==> config.mk <==
export PLATFORM = ihp-sg13g2
export DESIGN_NAME = mem_ctrl
export DESIGN_NICKNAME = d
export VERILOG_FILES = /design/src/rtl/mem_ctrl_pkg.sv /design/src/rtl/icache_dm.sv /design/src/rtl/mem_ctrl.sv
export SDC_FILE = /design/constraint.sdc
export NUM_CORES = 1
export LEC_CHECK = 0
export BUFFER_PORTS_ARGS = -buffer_cell sg13g2_buf_2
export CAP_MARGIN = 30
export CORE_ASPECT_RATIO = 0.5
export CORE_MARGIN = 20
export CORE_UTILIZATION = 56
export CTS_CLUSTER_SIZE = 7
export DETAILED_ROUTE_END_ITERATION = 10
export PLACE_DENSITY = 0.8
export SYNTH_ARGS = -nofsm -noshare
export SYNTH_HDL_FRONTEND = slang
export SYNTH_HIERARCHICAL = 1
export SYNTH_SLANG_ARGS = --single-unit
==> constraint.sdc <==
create_clock -name clk -period 1.5 [get_ports clk]
set_clock_uncertainty 0.05 [all_clocks]
set_input_delay 0.075 -clock clk [delete_from_list [all_inputs] [get_ports clk]]
set_output_delay 0.075 -clock clk [all_outputs]
set_load 0.03 [all_outputs]
==> src/rtl/mem_ctrl_pkg.sv <==
// Shared request, size and state codes for the byte-serial memory controller.
// Imported by mem_ctrl and by anything that drives its request port.
package mem_ctrl_pkg;

  localparam logic [1:0] MEM_NOP   = 2'd0;
  localparam logic [1:0] WRITE     = 2'd1;
  localparam logic [1:0] READ_DATA = 2'd2;
  localparam logic [1:0] READ_INST = 2'd3;

  localparam logic [1:0] SIZE_BYTE = 2'd0;
  localparam logic [1:0] SIZE_HALF = 2'd1;
  localparam logic [1:0] SIZE_WORD = 2'd2;

  localparam logic [1:0] ST_IDLE  = 2'd0;
  localparam logic [1:0] ST_READ  = 2'd1;
  localparam logic [1:0] ST_WRITE = 2'd2;
  localparam logic [1:0] ST_DONE  = 2'd3;

  // Instruction fetches always move a full word; the reserved size code also means word.
  function automatic int access_bytes(input logic [1:0] sig, input logic [1:0] size,
                                      input int word_bytes);
    if (sig == READ_INST) return word_bytes;
    case (size)
      SIZE_BYTE: return 1;
      SIZE_HALF: return 2;
      default:   return word_bytes;
    endcase
  endfunction

endpackage

==> src/rtl/icache_dm.sv <==
// Direct-mapped, one-word-per-line instruction cache used by mem_ctrl when
// MEM_CTRL_ICACHE_EN is defined. All addresses here are word addresses (byte addr >> 2).
module icache_dm #(
  parameter int ADDR_WIDTH = 17,
  parameter int LEN        = 32,
  parameter int LINES      = 16
) (
  input  logic                  clk,
  input  logic                  rst_n,
  input  logic [ADDR_WIDTH-3:0] look_waddr_i,
  output logic                  look_hit_o,
  output logic [LEN-1:0]        look_data_o,
  input  logic                  fill_en_i,
  input  logic [ADDR_WIDTH-3:0] fill_waddr_i,
  input  logic [LEN-1:0]        fill_data_i,
  input  logic                  upd_en_i,
  input  logic [ADDR_WIDTH-3:0] upd_waddr_i,
  input  logic [LEN-1:0]        upd_data_i,
  input  logic                  inv_en_i,
  input  logic [ADDR_WIDTH-3:0] inv_lo_waddr_i,
  input  logic [ADDR_WIDTH-3:0] inv_hi_waddr_i
);
  localparam int WA_W  = ADDR_WIDTH - 2;
  localparam int IDX_W = $clog2(LINES);
  localparam int TAG_W = WA_W - IDX_W;

  logic [LINES-1:0] valid_q;
  logic [TAG_W-1:0] tag_q  [LINES];
  logic [LEN-1:0]   data_q [LINES];

  logic [IDX_W-1:0] l_idx, f_idx, u_idx, lo_idx, hi_idx;
  logic [TAG_W-1:0] l_tag, f_tag, u_tag, lo_tag, hi_tag;

  assign l_idx  = look_waddr_i[IDX_W-1:0];
  assign l_tag  = look_waddr_i[WA_W-1:IDX_W];
  assign f_idx  = fill_waddr_i[IDX_W-1:0];
  assign f_tag  = fill_waddr_i[WA_W-1:IDX_W];
  assign u_idx  = upd_waddr_i[IDX_W-1:0];
  assign u_tag  = upd_waddr_i[WA_W-1:IDX_W];
  assign lo_idx = inv_lo_waddr_i[IDX_W-1:0];
  assign lo_tag = inv_lo_waddr_i[WA_W-1:IDX_W];
  assign hi_idx = inv_hi_waddr_i[IDX_W-1:0];
  assign hi_tag = inv_hi_waddr_i[WA_W-1:IDX_W];

  assign look_hit_o  = valid_q[l_idx] && (tag_q[l_idx] == l_tag);
  assign look_data_o = data_q[l_idx];

  // A partial write may straddle two words, so both touched lines are checked.
  always_ff @(posedge clk or negedge rst_n) begin
    if (!rst_n) begin
      valid_q <= '0;
    end else if (fill_en_i) begin
      valid_q[f_idx] <= 1'b1;
    end else if (inv_en_i) begin
      if (valid_q[lo_idx] && (tag_q[lo_idx] == lo_tag)) valid_q[lo_idx] <= 1'b0;
      if (valid_q[hi_idx] && (tag_q[hi_idx] == hi_tag)) valid_q[hi_idx] <= 1'b0;
    end
  end

  always_ff @(posedge clk) begin
    if (fill_en_i) begin
      tag_q[f_idx]  <= f_tag;
      data_q[f_idx] <= fill_data_i;
    end else if (upd_en_i && valid_q[u_idx] && (tag_q[u_idx] == u_tag)) begin
      data_q[u_idx] <= upd_data_i;
    end
  end

endmodule

==> src/rtl/mem_ctrl.sv <==
// Byte-serial memory controller turning CPU byte/half/word requests into one-byte
// memory cycles. Define MEM_CTRL_ICACHE_EN to add the direct-mapped instruction cache.
module mem_ctrl
  import mem_ctrl_pkg::*;
#(
  parameter int ADDR_WIDTH   = 17,
  parameter int LEN          = 32,
  parameter int BYTE_SIZE    = 8,
  parameter int ICACHE_LINES = 16
) (
  input  logic                  clk,
  input  logic                  rst_n,
  input  logic [1:0]            mem_signal,
  input  logic [ADDR_WIDTH-1:0] addr,
  input  logic [1:0]            mem_size,
  input  logic [LEN-1:0]        mem_write_data,
  output logic                  mem_ready,
  output logic                  mem_vis_finished,
  output logic [LEN-1:0]        mem_read_data,
  output logic [ADDR_WIDTH-1:0] mem_vis_addr,
  output logic                  mem_vis_signal,
  output logic [BYTE_SIZE-1:0]  writen_data,
  input  logic [BYTE_SIZE-1:0]  mem_data
);
  localparam int NBYTES = LEN / BYTE_SIZE;
  localparam int CNT_W  = $clog2(NBYTES + 1);

  if (ICACHE_LINES < 1 || (ICACHE_LINES & (ICACHE_LINES - 1)) != 0) begin : g_bad_lines
    $error("ICACHE_LINES must be a power of two");
  end

  logic [1:0]            state_q, state_d;
  logic [CNT_W-1:0]      cnt_q, nbytes_q, req_n;
  logic [LEN-1:0]        wshift_q, rbuf_q, rbuf_d, rdata_q, hit_data;
  logic [ADDR_WIDTH-1:0] vis_addr_q;
  logic                  vis_sig_q;
  logic [BYTE_SIZE-1:0]  wbyte_q;
  logic                  accept, hit, last_rd, last_wr;

  assign req_n   = CNT_W'(access_bytes(mem_signal, mem_size, NBYTES));
  assign accept  = (state_q == ST_IDLE) && (mem_signal != MEM_NOP);
  assign last_rd = (cnt_q == nbytes_q);
  assign last_wr = ((cnt_q + CNT_W'(1)) == nbytes_q);

  // Memory data lags its address by one cycle, so byte k lands while cnt_q == k+1.
  always_comb begin
    rbuf_d = rbuf_q;
    for (int i = 0; i < NBYTES; i++)
      if (state_q == ST_READ && int'(cnt_q) == i + 1)
        rbuf_d[i*BYTE_SIZE +: BYTE_SIZE] = mem_data;
  end

  always_comb begin
    state_d = state_q;
    case (state_q)
      ST_IDLE:  if (accept) state_d = hit ? ST_DONE : ((mem_signal == WRITE) ? ST_WRITE : ST_READ);
      ST_READ:  if (last_rd) state_d = ST_DONE;
      ST_WRITE: if (last_wr) state_d = ST_DONE;
      default:  state_d = ST_IDLE;
    endcase
  end

  always_ff @(posedge clk or negedge rst_n) begin
    if (!rst_n) begin
      state_q    <= ST_IDLE;
      cnt_q      <= '0;
      nbytes_q   <= '0;
      wshift_q   <= '0;
      rbuf_q     <= '0;
      rdata_q    <= '0;
      vis_addr_q <= '0;
      vis_sig_q  <= 1'b0;
      wbyte_q    <= '0;
    end else begin
      state_q <= state_d;
      case (state_q)
        ST_IDLE: if (accept) begin
          if (hit) begin
            rdata_q <= hit_data;
          end else begin
            cnt_q      <= '0;
            nbytes_q   <= req_n;
            vis_addr_q <= addr;
            rbuf_q     <= '0;
            if (mem_signal == WRITE) begin
              vis_sig_q <= 1'b1;
              wbyte_q   <= mem_write_data[BYTE_SIZE-1:0];
              wshift_q  <= mem_write_data >> BYTE_SIZE;
            end
          end
        end
        // The extra READ cycle after the last address only waits for its data.
        ST_READ: begin
          rbuf_q <= rbuf_d;
          if (last_rd) begin
            rdata_q <= rbuf_d;
          end else begin
            cnt_q <= cnt_q + CNT_W'(1);
            if ((cnt_q + CNT_W'(1)) < nbytes_q) vis_addr_q <= vis_addr_q + ADDR_WIDTH'(1);
          end
        end
        ST_WRITE: begin
          if (last_wr) begin
            vis_sig_q <= 1'b0;
          end else begin
            cnt_q      <= cnt_q + CNT_W'(1);
            vis_addr_q <= vis_addr_q + ADDR_WIDTH'(1);
            wbyte_q    <= wshift_q[BYTE_SIZE-1:0];
            wshift_q   <= wshift_q >> BYTE_SIZE;
          end
        end
        default: ;
      endcase
    end
  end

`ifdef MEM_CTRL_ICACHE_EN
  logic [ADDR_WIDTH-3:0] base_waddr_q, last_waddr;
  logic                  fill_q, look_hit, word_wr;

  assign word_wr    = (req_n == CNT_W'(NBYTES)) && (addr[1:0] == 2'b00);
  assign last_waddr = (ADDR_WIDTH-2)'((addr + ADDR_WIDTH'(req_n) - ADDR_WIDTH'(1)) >> 2);
  assign hit        = (mem_signal == READ_INST) && (addr[1:0] == 2'b00) && look_hit;

  // Only word-aligned fetches are cacheable; remember that and the line for the fill.
  always_ff @(posedge clk or negedge rst_n) begin
    if (!rst_n) begin
      base_waddr_q <= '0;
      fill_q       <= 1'b0;
    end else if (accept) begin
      base_waddr_q <= addr[ADDR_WIDTH-1:2];
      fill_q       <= (mem_signal == READ_INST) && (addr[1:0] == 2'b00);
    end
  end

  icache_dm #(
    .ADDR_WIDTH(ADDR_WIDTH),
    .LEN       (LEN),
    .LINES     (ICACHE_LINES)
  ) u_icache (
    .clk           (clk),
    .rst_n         (rst_n),
    .look_waddr_i  (addr[ADDR_WIDTH-1:2]),
    .look_hit_o    (look_hit),
    .look_data_o   (hit_data),
    .fill_en_i     ((state_q == ST_READ) && last_rd && fill_q),
    .fill_waddr_i  (base_waddr_q),
    .fill_data_i   (rbuf_d),
    .upd_en_i      (accept && (mem_signal == WRITE) && word_wr),
    .upd_waddr_i   (addr[ADDR_WIDTH-1:2]),
    .upd_data_i    (mem_write_data),
    .inv_en_i      (accept && (mem_signal == WRITE) && !word_wr),
    .inv_lo_waddr_i(addr[ADDR_WIDTH-1:2]),
    .inv_hi_waddr_i(last_waddr)
  );
`else
  assign hit      = 1'b0;
  assign hit_data = '0;
`endif

  assign mem_ready        = (state_q == ST_IDLE);
  assign mem_vis_finished = (state_q == ST_DONE);
  assign mem_read_data    = rdata_q;
  assign mem_vis_addr     = vis_addr_q;
  assign mem_vis_signal   = vis_sig_q;
  assign writen_data      = wbyte_q;

endmodule

* Word level (Yosys, flattened, before mapping)
Index checks and enable logic that the tools add are counted.
** Operators by class
- Add/sub/neg operators :: 2
- Order comparisons :: 1
- Eq/ne operators :: 19
- Mux-type cells :: 36
- Reductions and logical operators :: 19
** Operator list (number)
- two-way mux 32 bit :: 4
- case mux 32 bit (2 select lines) :: 2
- two-way mux 17 bit :: 4
- two-way mux 8 bit :: 7
- case mux 17 bit (3 select lines) :: 1
- adder 17 x 1 -> 17 bit, second input constant :: 1
- case mux 8 bit (2 select lines) :: 1
- two-way mux 3 bit :: 5
- AND reduction 4 bit :: 3
- equality test 3 bit, second input constant :: 3
- case mux 3 bit (3 select lines) :: 1
- two-way mux 2 bit :: 4
- != test 2 bit, second input constant :: 4
- equality test 2 x 1 -> 1 bit, second input constant :: 3
- equality test 2 bit, second input constant :: 3
- equality test 3 bit :: 2
- != test 2 x 1 -> 1 bit, second input constant :: 3
- case mux 2 bit (3 select lines) :: 1
- case mux 3 bit (2 select lines) :: 1
- AND reduction 2 bit :: 3
- nonzero test 2 bit :: 3
- logical AND 1 bit :: 5
- AND reduction 5 bit :: 1
- logical NOT 2 bit :: 2
- other kinds (7) :: 10
** Word-level totals
- Bits in registers :: 130
- Word-level logic and storage cells :: 86

* Longest topological paths before layout
Gate-level depths: netlist of the first run.
- Depth after elaboration :: 5
- Mapped depth :: 10

* Least setup slack after synthesis of the first run
OpenSTA, ideal clock, no wires.
- Path kind :: register -> register
- From :: reg nbytes_q[2]
- To :: reg vis_addr_q[1], in the netlist mem_vis_addr[1]
- Library setup time :: 0.128 ns
- Arrival :: 1.192 ns
- Required time :: 1.322 ns
- Path slack :: 0.130 ns
- Cell stages (with the launch flop) :: 9
- Period minus slack after synthesis :: 1.370 ns
- Cells stage by stage :: dfrbpq_1 > xnor2_1 > or4_2 > nand3_1 > a221oi_1 > buf_8 > buf_8 > o21ai_1 > a22oi_1
** Between the ends
- Longest elaborated chain between the ends :: 3
- Elaborated cells between the ends (all ways) :: 7
** RTL lines
- start: declaration :: line mem_ctrl.sv:33 : logic [CNT_W-1:0] cnt_q, nbytes_q, req_n;
- start signal: assignment :: line mem_ctrl.sv:82 : nbytes_q <= req_n;
- < comparator 3 bit (tied with other cells) :: line mem_ctrl.sv:99 : if ((cnt_q + CNT_W'(1)) < nbytes_q) vis_addr_q <= vis_addr_q + ADDR_WIDTH'(1);
- != test 2 x 1 -> 1 bit (no line) / != test 2 bit (equally long branches)
- AND reduction 5 bit (no line) *
- end signal: assignment :: line mem_ctrl.sv:83 : vis_addr_q <= addr;
- end signal: assignment :: line mem_ctrl.sv:99
- end signal: assignment :: line mem_ctrl.sv:107 : vis_addr_q <= vis_addr_q + ADDR_WIDTH'(1);
- end: declaration :: line mem_ctrl.sv:35 : logic [ADDR_WIDTH-1:0] vis_addr_q;
Mark *: on every way between the ends. The rest lies on a longest branch, timed or not.
A chain may end at the register's enable or synchronous reset.

* Worst setup path in the final report of the first run
- From :: reg cnt_q[2]
- To :: reg vis_addr_q[12], in the netlist mem_vis_addr[12]
** Between the ends
- Longest elaborated chain between the ends :: 4
- Elaborated cells between the ends (all ways) :: 8
** RTL lines
- start: declaration :: line mem_ctrl.sv:33
- start signal: assignment :: line mem_ctrl.sv:98 : cnt_q <= cnt_q + CNT_W'(1);
- start signal: assignment :: line mem_ctrl.sv:106 : cnt_q <= cnt_q + CNT_W'(1);
- adder 3 x 1 -> 3 bit :: line mem_ctrl.sv:43, mem_ctrl.sv:99
- < comparator 3 bit / equality test 3 bit (equally long branches) :: line mem_ctrl.sv:99, mem_ctrl.sv:43
- != test 2 x 1 -> 1 bit (no line) / != test 2 bit (equally long branches)
- AND reduction 5 bit (no line) *
Marks and branches as above.

==> results of run 1 <==
==> synth_stat cells, types with 4 or more instances <==
cell and number:
nand4_1 9, a22oi_1 38, a21oi_1 101, dfrbpq_1 122
nor2_1 36, nor3_1 4, and2_1 38, nor4_2 4
nor2b_1 25, buf_4 4, nand2b_1 5, o21ai_1 73
buf_1 31, inv_1 53, buf_2 21, a21o_1 10
nand2_1 59, nand3_1 12, mux2_1 16, buf_8 5
==> path summary, 6_finish.rpt <==
check | startpoint | end | slack [ns] | depth (start not counted)
min | mem_write_data[25] | wshift_q[17] | 0.23 | 4
max | cnt_q[2] | mem_vis_addr[12] | -0.12 | 10
max reg2reg | cnt_q[2] | mem_vis_addr[12] | -0.12 | 10
min in group asynchronous | rst_n | wshift_q[6] | 0.29 | 2
min reg2reg | wshift_q[13] | wshift_q[13] | 0.24 | 2
max in group asynchronous | rst_n | wshift_q[9] | 0.50 | 4
==> kinds of logic (layout without fill, tap and decap cells) <==
kind of cell              Yosys count  in the layout  synth area share, %
muxes                              16             16                 2.60
xor gates and xnor gates            3              3                0.389
and+or+nand+nor                   202            202                 15.8
AOI/OAI and AO/OA                 226            226                 19.5
DFF                               122            122                 53.4
buffers and inverters             116            422                 8.34
==> cells in the final DEF (no fill, tap or decap), types with 4 or more instances in the layout <==
cell           instances
nor2b_1               24
and2_1                38
nand3_1               12
nor2_1                36
buf_4                  5
inv_1                 57
dfrbpq_1             117
buf_16                20
nand2_1               30
a22oi_1               38
dlygate4sd3_1         63
buf_2                138
buf_8                 53
buf_1                 83
nor4_2                 5
nor3_1                 4
nand2b_1               5
mux2_1                16
a21oi_1               94
a21oi_2                8
nand4_1                9
dfrbpq_2               5
nand2_2               29
a21o_1                10
o21ai_1               73
==> power groups by stage <==
stage                     sequential, uW  clock, uW  combinational, uW
after global routing                7080       4590               7060
after CTS                           6900       4400               5340
final                               6980       4420               6590
after floorplan                     7320          0               3090
after detailed placement            6900          0               5040
after global placement              6880          0               4860
==> per-layer routing <==
metal | up-vias | GRT usage [%] | wire [um]
Metal1 | 3044 | - | -
Metal2 | 2955 | 25.8 | 15000
Metal3 | 241 | 16.3 | 12300
Metal4 | 3 | 0.277 | 1610
Metal5 | - | 0 | 13
==> cell type report <==
cell class	count	area, um^2
Clock buffer	49	1500
Clock inverter	6	32.7
Fill cell	572	3000
Inverter	54	299
Multi-Input combinational cell	447	4430
Sequential cell	122	5990
Timing Repair Buffer	313	3610
==> through the flow <==
stage	power, uW	hold slack (ns)	setup WS (ns)	util, %	setup TNS [ns]
4_1_cts	16600	0.180	-0.0351	80.6	-0.175
3_5_place_dp	11900	0.196	-0.122	66.5	-1.28
5_1_grt	18700	0.208	-0.208	84.1	-4.10
3_3_place_gp	11700	0.194	-0.0800	66.5	-0.856
6_report	18000	0.231	-0.118	84.1	-1.52
2_1_floorplan	10400	0.122	0.130	-	0
==> critical path: stages, from the launching register on <==
cell and delay (ns):
dfrbpq_2 0.19, xnor2_1 0.14, buf_1 0.11, nand4_1 0.06, nand3_1 0.13, a221oi_1 0.34, buf_8 0.16, buf_1 0.09
buf_8 0.08, a21oi_1 0.07, a21oi_1 0.08
==> what timing repair did <==
action / 4_1_cts / 5_1_grt
hold endpoints to repair: 103 / 0
pin swaps: 10 / 13
setup buffers: 5 / 17
hold buffers: 63 / 0
resized for setup: 15 / 86
endpoints found under the setup margin: 25 / 73
==> flip-flops by register name, indices dropped and copies added, names as in the netlist <==
register and count:
cnt_q 3, mem_vis_signal 1, mem_read_data 32, mem_vis_addr 17, nbytes_q 3, wshift_q 24
writen_data 8, rbuf_q 32, state_q 2
==> flow_summary.toml, run 1 <==
[layout]
finalInstanceArea_um2 = 15900
drive_gt1_share_pct = 27.2
syn_to_final_growth_pct = 41.8
finalNonFillerCells = 991
num_antenna_cells = 0
nets = 1050

[timing]
rsz0062_at_grt = "yes"
slew_violations = 0
setup-violations-final = 19
fmax_mhz = 618
period_minus_slack_ns = 1.62
layout_setup_ws_ns = -0.118
finalHoldViolCount = 0
relSlewSlack_pct = 81.6
final.period_utilization_pct = 108
drv_fanout = 1
worst_pin_slew_ns = 0.461

[worst_setup_path]
crit_type = "reg2reg"
end_kind = "register"
arrival_ns = 1.80
cp.required_ns = 1.68
cp-start-kind = "register"
crit_fanout = 5

[synth]
synth_cell_types = 31
synth_area_per_cell_um2 = 16.3
ys_seq_elements = 122
synth_area_leader_cell = "dfrbpq_1"
syn_inst = 685
syn-cell-area_um2 = 11200
yosysSeqAreaShare_pct = 53.4
synth_top_area_share_pct = 53.4
ys_warn_count = 3
ys.flop_type = "dfrbpq_1"
synthTopCellsByArea = "dfrbpq_1 (53%), a21oi_1 (8.2%), o21ai_1 (5.9%), nand2_1 (3.8%), a22oi_1 (3.7%)"
synth_nets = 748

[detailed_routing]
drtIter0Drc = 457
wl_per_cell_um = 29.1
vias_per_cell = 6.30
ant_nets = 0
via_count = 6243
drc = 0
routed_wirelength_um = 28900
first_pass_iters = 4

[clocking]
htree_levels = 5
clock_path_buffers = 3
cts-root-buf = "buf_8"
clk_transition_reported_paths_ns = 0.03
cts_buffers = 49
tritoncts = "built"
clkLatencyLatePin_ns = 0.36
cts_sinks = 122

[global_route]
grt_max_degree = 17
grt_usage_pct = 10.3
grt_pass1_vias = 5980
grt_overflow = 0
antenna_found_initial = 0
grt_pass1_wl_um = 40800

[die]
die_y_um = 140
taps = 0
fp.dieArea_um2 = 33600
rows = 25
die_w_um = 240
io_pins = 123
core_area_um2 = 18900
start_util_pct = 59.3

[power]
power.internal_uw = 12400
p_leak_uw = 0.366
p_sw_uw = 5570
share_seq_of_total_power_pct = 38.8
irDropWorstVdd_mv = 14.6
swShare_pct = 30.9
power.density_nw_per_um2 = 1130
pwr-share-clk_pct = 24.6
combPwrFrac_pct = 36.6

[run_status]
outcome = "finished with violations"
violations = "max-fanout violations, negative setup slack"

[place]
dp_cells = 851
dp_hpwl_um = 17900
portBuffers = 122
gp_congestion = 0.569
place_area_um2 = 12500

[job]
drv_cap = 0

[hold_path]
min_path_type = "in2reg"
No activity file was read; power rests on OpenSTA's default activity.
==> inputs of run 2 (changes only) <==
--- a/config.mk
+++ b/config.mk
@@ -9,10 +9,11 @@
 export CAP_MARGIN = 30
 export CORE_ASPECT_RATIO = 0.5
 export CORE_MARGIN = 20
-export CORE_UTILIZATION = 56
+export CORE_UTILIZATION = 57
+export CTS_BUF_LIST = sg13g2_buf_8
 export CTS_CLUSTER_SIZE = 7
 export DETAILED_ROUTE_END_ITERATION = 10
-export PLACE_DENSITY = 0.8
+export PLACE_DENSITY = 0.87
 export SYNTH_ARGS = -nofsm -noshare
 export SYNTH_HDL_FRONTEND = slang
 export SYNTH_HIERARCHICAL = 1
==> flow_summary.toml, run 2 (synthesis results as in run 1) <==
[die]
start_util_pct = 59.9
rows = 25
die_w_um = 238
fp.dieArea_um2 = 33100
die_y_um = 139
io_pins = 123
core_area_um2 = 18700
taps = 0

[worst_setup_path]
arrival_ns = 1.64
cpMaxStageDelayCell = "dfrbpq_2"
cp.required_ns = 1.59
crit_fanout = 8
cp.buffers_inverters = 4
max_stage_delay_ns = 0.19
cp-start-kind = "register"
crit_type = "reg2reg"
end_kind = "register"
crit_chain = "xnor2_1 > buf_1 > nand4_1 > and4_1 > o21ai_1 > buf_8 > buf_16 > buf_16 > nand2_2 > o21ai_1"
crit_family = "buffers and inverters"
r2r_slack_ns = -0.05

[layout]
fill_cells = 588
drive_gt1_share_pct = 25.6
syn_to_final_growth_pct = 36.8
multi_input_area_um2 = 4330
layout_commonest_cell = "buf_2"
num_antenna_cells = 0
finalNonFillerCells = 984
nets = 1043
seq_area_um2 = 5990
layout_common_cells = "buf_2 (142), dfrbpq_1 (117), a21oi_1 (99), buf_1 (77), o21ai_1 (73)"

[timing]
rsz0062_at_grt = "yes"
relSlewSlack_pct = 83.3
layout_setup_ws_ns = -0.0493
slew_violations = 0
setup-violations-final = 14
worst_pin_slew_ns = 0.418
finalHoldViolCount = 0
fmax_mhz = 645
period_minus_slack_ns = 1.55
final.period_utilization_pct = 103
drv_fanout = 1

[global_route]
grt_usage_pct = 10.8
grt_pass1_wl_um = 42100
antenna_found_initial = 0
grt_overflow = 0
grt_max_degree = 17
grt_pass1_vias = 6125

[clocking]
tritoncts = "built"
cts_sinks = 122
clkLatencyLatePin_ns = 0.30
cts_buffers = 49
clk_transition_reported_paths_ns = 0.02
clock_path_buffers = 3
cts-root-buf = "buf_8"
htree_levels = 5

[detailed_routing]
drc = 0
via_count = 6572
wl_metal4_um = 3220
ant_nets = 0
routed_wirelength_um = 30200
vias_per_cell = 6.68
drtIter0Drc = 631
first_pass_iters = 5
metal3_length_um = 11500
wl_per_cell_um = 30.7
wl_metal2_um = 15400

[place]
pre_cts_ws_ns = -0.118
gp_congestion = 0.543
dp_cells = 852
dp_hpwl_um = 18600
portBuffers = 122

[hold_path]
min_path_type = "in2reg"

[power]
power.density_nw_per_um2 = 1110
irDropWorstVdd_mv = 32.7
p_leak_uw = 0.376

[run_status]
violations = "max-fanout violations, negative setup slack"
outcome = "finished with violations"

[job]
drv_cap = 0
==> run 2: power breakdown <==
group	total, uW	switching (uW)	internal, uW
Combinational	6510	3680	2830
Sequential	6960	628	6330
Clock	3540	1150	2400
Total	17000	5450	11600
==> run 2: stage by stage <==
stage                     util, %  area, um^2  hold slack (ns)  power (uW)  TNS [ns]
after CTS                    79.2       14800         0.000733       15800         0
after global routing         81.9       15300          0.00698       17600     -3.47
after floorplan                 -       11200            0.122       10400         0
after detailed placement     67.5       12600            0.203       12100    -0.693
after global placement       67.5       12600            0.199       11800         0
final                        81.9       15300           0.0196       17000    -0.206
==> run 2: final cells by class <==
cell class                 count  area share, %
clock buffer                  49           7.55
timing repair buffer         306           22.9
inverter                      54           1.96
sequential                   122           39.1
clock inverter                 6          0.213
multi-input combinational    447           28.3
==> run 2: per-layer routing <==
layer / up-vias / global-route usage [%] / share of wire, %
Metal1: 3037 / - / -
Metal2: 3027 / 28.8 / 51
Metal3: 504 / 15.7 / 38
Metal4: 4 / 0.441 / 11
Metal5: - / 0 / 0.11
==> run 2: worst min-delay path: cells and delay by family <==
family                 cells  cell delay [ns]
buffers and inverters      2             0.15
AO/OA/AOI/OAI              1             0.10
==> run 2: worst paths after layout <==
path                       cells past startpoint            from          endpoint
setup reg to reg                              10        cnt_q[2]      wshift_q[14]
min in group asynchronous                      2           rst_n       wshift_q[9]
hold / removal                                 3     mem_data[2]        rbuf_q[26]
max in group asynchronous                      3           rst_n  mem_vis_addr[16]
setup / recovery                              10        cnt_q[2]      wshift_q[14]
hold reg to reg                                2  writen_data[1]    writen_data[1]
==> run 2: timing repair <==
| item | 4_1_cts | 5_1_grt |
|---|---|---|
| pin swaps | 4 | 14 |
| resized for setup | 11 | 57 |
| setup endpoints to repair | 20 | 93 |
| endpoints found under the hold margin | 60 | 0 |
| setup buffers | 5 | 16 |
| hold buffers | 56 | 0 |
==> inputs of run 3 (changes only) <==
--- a/config.mk
+++ b/config.mk
@@ -14,6 +14,7 @@
 export CTS_CLUSTER_SIZE = 7
 export DETAILED_ROUTE_END_ITERATION = 10
 export PLACE_DENSITY = 0.87
+export RECOVER_POWER = 25
 export SYNTH_ARGS = -nofsm -noshare
 export SYNTH_HDL_FRONTEND = slang
 export SYNTH_HIERARCHICAL = 1
==> flow_summary.toml, run 3 (synthesis results as in run 1) <==
[run_status]
outcome = "finished with violations"
violations = "max-fanout violations, negative setup slack"

[clocking]
clk_transition_reported_paths_ns = 0.02
cts-root-buf = "buf_8"
clock_path_buffers = 3
cts_sinks = 122
clkLatencyLatePin_ns = 0.30
tritoncts = "built"
htree_levels = 5
cts_buffers = 49

[layout]
fin_util_pct = 81.9
layout_common_cells = "buf_2 (141), dfrbpq_1 (117), a21oi_1 (99), buf_1 (78), o21ai_1 (73)"
nets = 1043
layout_commonest_cell = "buf_2"
syn_to_final_growth_pct = 36.8
drive_gt1_share_pct = 25.5
finalNonFillerCells = 984
fill_cells = 587
finalInstanceArea_um2 = 15300
num_antenna_cells = 0

[detailed_routing]
routed_wirelength_um = 30200
wl_metal4_um = 3210
ant_nets = 0
drtIter0Drc = 631
wl_per_cell_um = 30.7
metal3_length_um = 11600
first_pass_iters = 5
drc = 0
via_count = 6571
vias_per_cell = 6.68
wl_metal2_um = 15400

[die]
core_area_um2 = 18700
io_pins = 123
start_util_pct = 59.9
die_w_um = 238
rows = 25
taps = 0
fp.dieArea_um2 = 33100
die_y_um = 139

[timing]
fmax_mhz = 645
timing.setup.tns_ns = -0.204
drv_fanout = 1
layout_setup_ws_ns = -0.0493
final.period_utilization_pct = 103
slew_violations = 0
rsz0062_at_grt = "yes"
worst_pin_slew_ns = 0.418
period_minus_slack_ns = 1.55
relSlewSlack_pct = 83.3
finalHoldViolCount = 0
setup-violations-final = 14

[global_route]
grt_overflow = 0
grt_max_degree = 17
grt_pass1_vias = 6125
grt_usage_pct = 10.8
grt_pass1_wl_um = 42100
antenna_found_initial = 0

[power]
swShare_pct = 32.1
pwr-share-clk_pct = 20.8
irDropWorstVdd_mv = 32.7
p_leak_uw = 0.376
power.internal_uw = 11600
p_sw_uw = 5450
share_seq_of_total_power_pct = 40.9
combPwrFrac_pct = 38.3
power.density_nw_per_um2 = 1110

[worst_setup_path]
rr_startpoint = "cnt_q[2]"
reg2reg_depth = 10
crit_fanout = 8
end_kind = "register"
r2r_slack_ns = -0.05
cp-start-kind = "register"
crit_end = "wshift_q[14]"
cp.required_ns = 1.59
crit_start = "cnt_q[2]"
worstReg2RegEnd = "wshift_q[14]"
arrival_ns = 1.64
crit_type = "reg2reg"

[place]
dp_cells = 852
place_area_um2 = 12600
gp_congestion = 0.543
dp_hpwl_um = 18600
portBuffers = 122

[job]
drv_cap = 0

[hold_path]
min_path_type = "in2reg"
## run 3: final cells by class
class | count | area, um^2 | share of cell area (%)
flip-flops and latches | 122 | 5990 | 39.1
multi-input cells | 447 | 4330 | 28.3
repair buffers | 306 | 3500 | 22.9
clock buffers | 49 | 1160 | 7.55
inverters | 54 | 299 | 1.96
clock inverters | 6 | 32.7 | 0.213
## run 3: how the worst min path moves through the flow
| stage | startpoint | end | slack, ns | cells past startpoint |
|---|---|---|---|---|
| final | mem_data[2] | rbuf_q[26] | 0.02 | 3 |
| after global routing | mem_data[1] | rbuf_q[1] | 0.007 | 3 |
| after CTS | mem_data[3] | rbuf_q[3] | 0.0007 | 3 |
| after detailed placement | mem_write_data[25] | wshift_q[17] | 0.20 | 3 |
| after global placement | mem_write_data[27] | wshift_q[19] | 0.20 | 3 |
| after floorplan | rst_n | cnt_q[0] | 0.12 | 0 |
## run 3: repair_timing
item                                   4_1_cts  5_1_grt
endpoints found under the hold margin       60        0
gates resized for setup                     11       57
pin swaps                                    4       14
setup buffers                                5       16
hold buffers                                56        0
setup endpoints to repair                   20       93
## run 3: critical path: stages, from the launching register on
cell and delay [ns]:
dfrbpq_2 0.19, xnor2_1 0.17, buf_1 0.12, nand4_1 0.15, and4_1 0.16, o21ai_1 0.15, buf_8 0.13, buf_16 0.08
buf_16 0.07, nand2_2 0.06, o21ai_1 0.07
## run 3: per-layer routing
layer | part of all wire, % | vias up | track usage [%]
Metal1 | - | 3037 | -
Metal2 | 51 | 3029 | 28.8
Metal3 | 38 | 501 | 15.7
Metal4 | 11 | 4 | 0.441
Metal5 | 0.11 | - | 0
## run 3: through the flow
step           hold slack (ns)  setup WS [ns]  power (uW)
2_1_floorplan            0.122          0.130       10400
3_3_place_gp             0.199         0.0848       11800
3_5_place_dp             0.203         -0.118       12100
4_1_cts               0.000733        0.00724       15800
5_1_grt                0.00698         -0.131       17600
6_report                0.0197        -0.0493       17000
## run 3: power groups by stage
| stage | Clock, uW | Combinational (uW) | Sequential, uW |
|---|---|---|---|
| 4_1_cts | 3500 | 5440 | 6890 |
| 2_1_floorplan | 0 | 3090 | 7320 |
| 5_1_grt | 3680 | 6930 | 7030 |
| 3_5_place_dp | 0 | 5170 | 6900 |
| 6_report | 3540 | 6500 | 6960 |
| 3_3_place_gp | 0 | 4930 | 6860 |
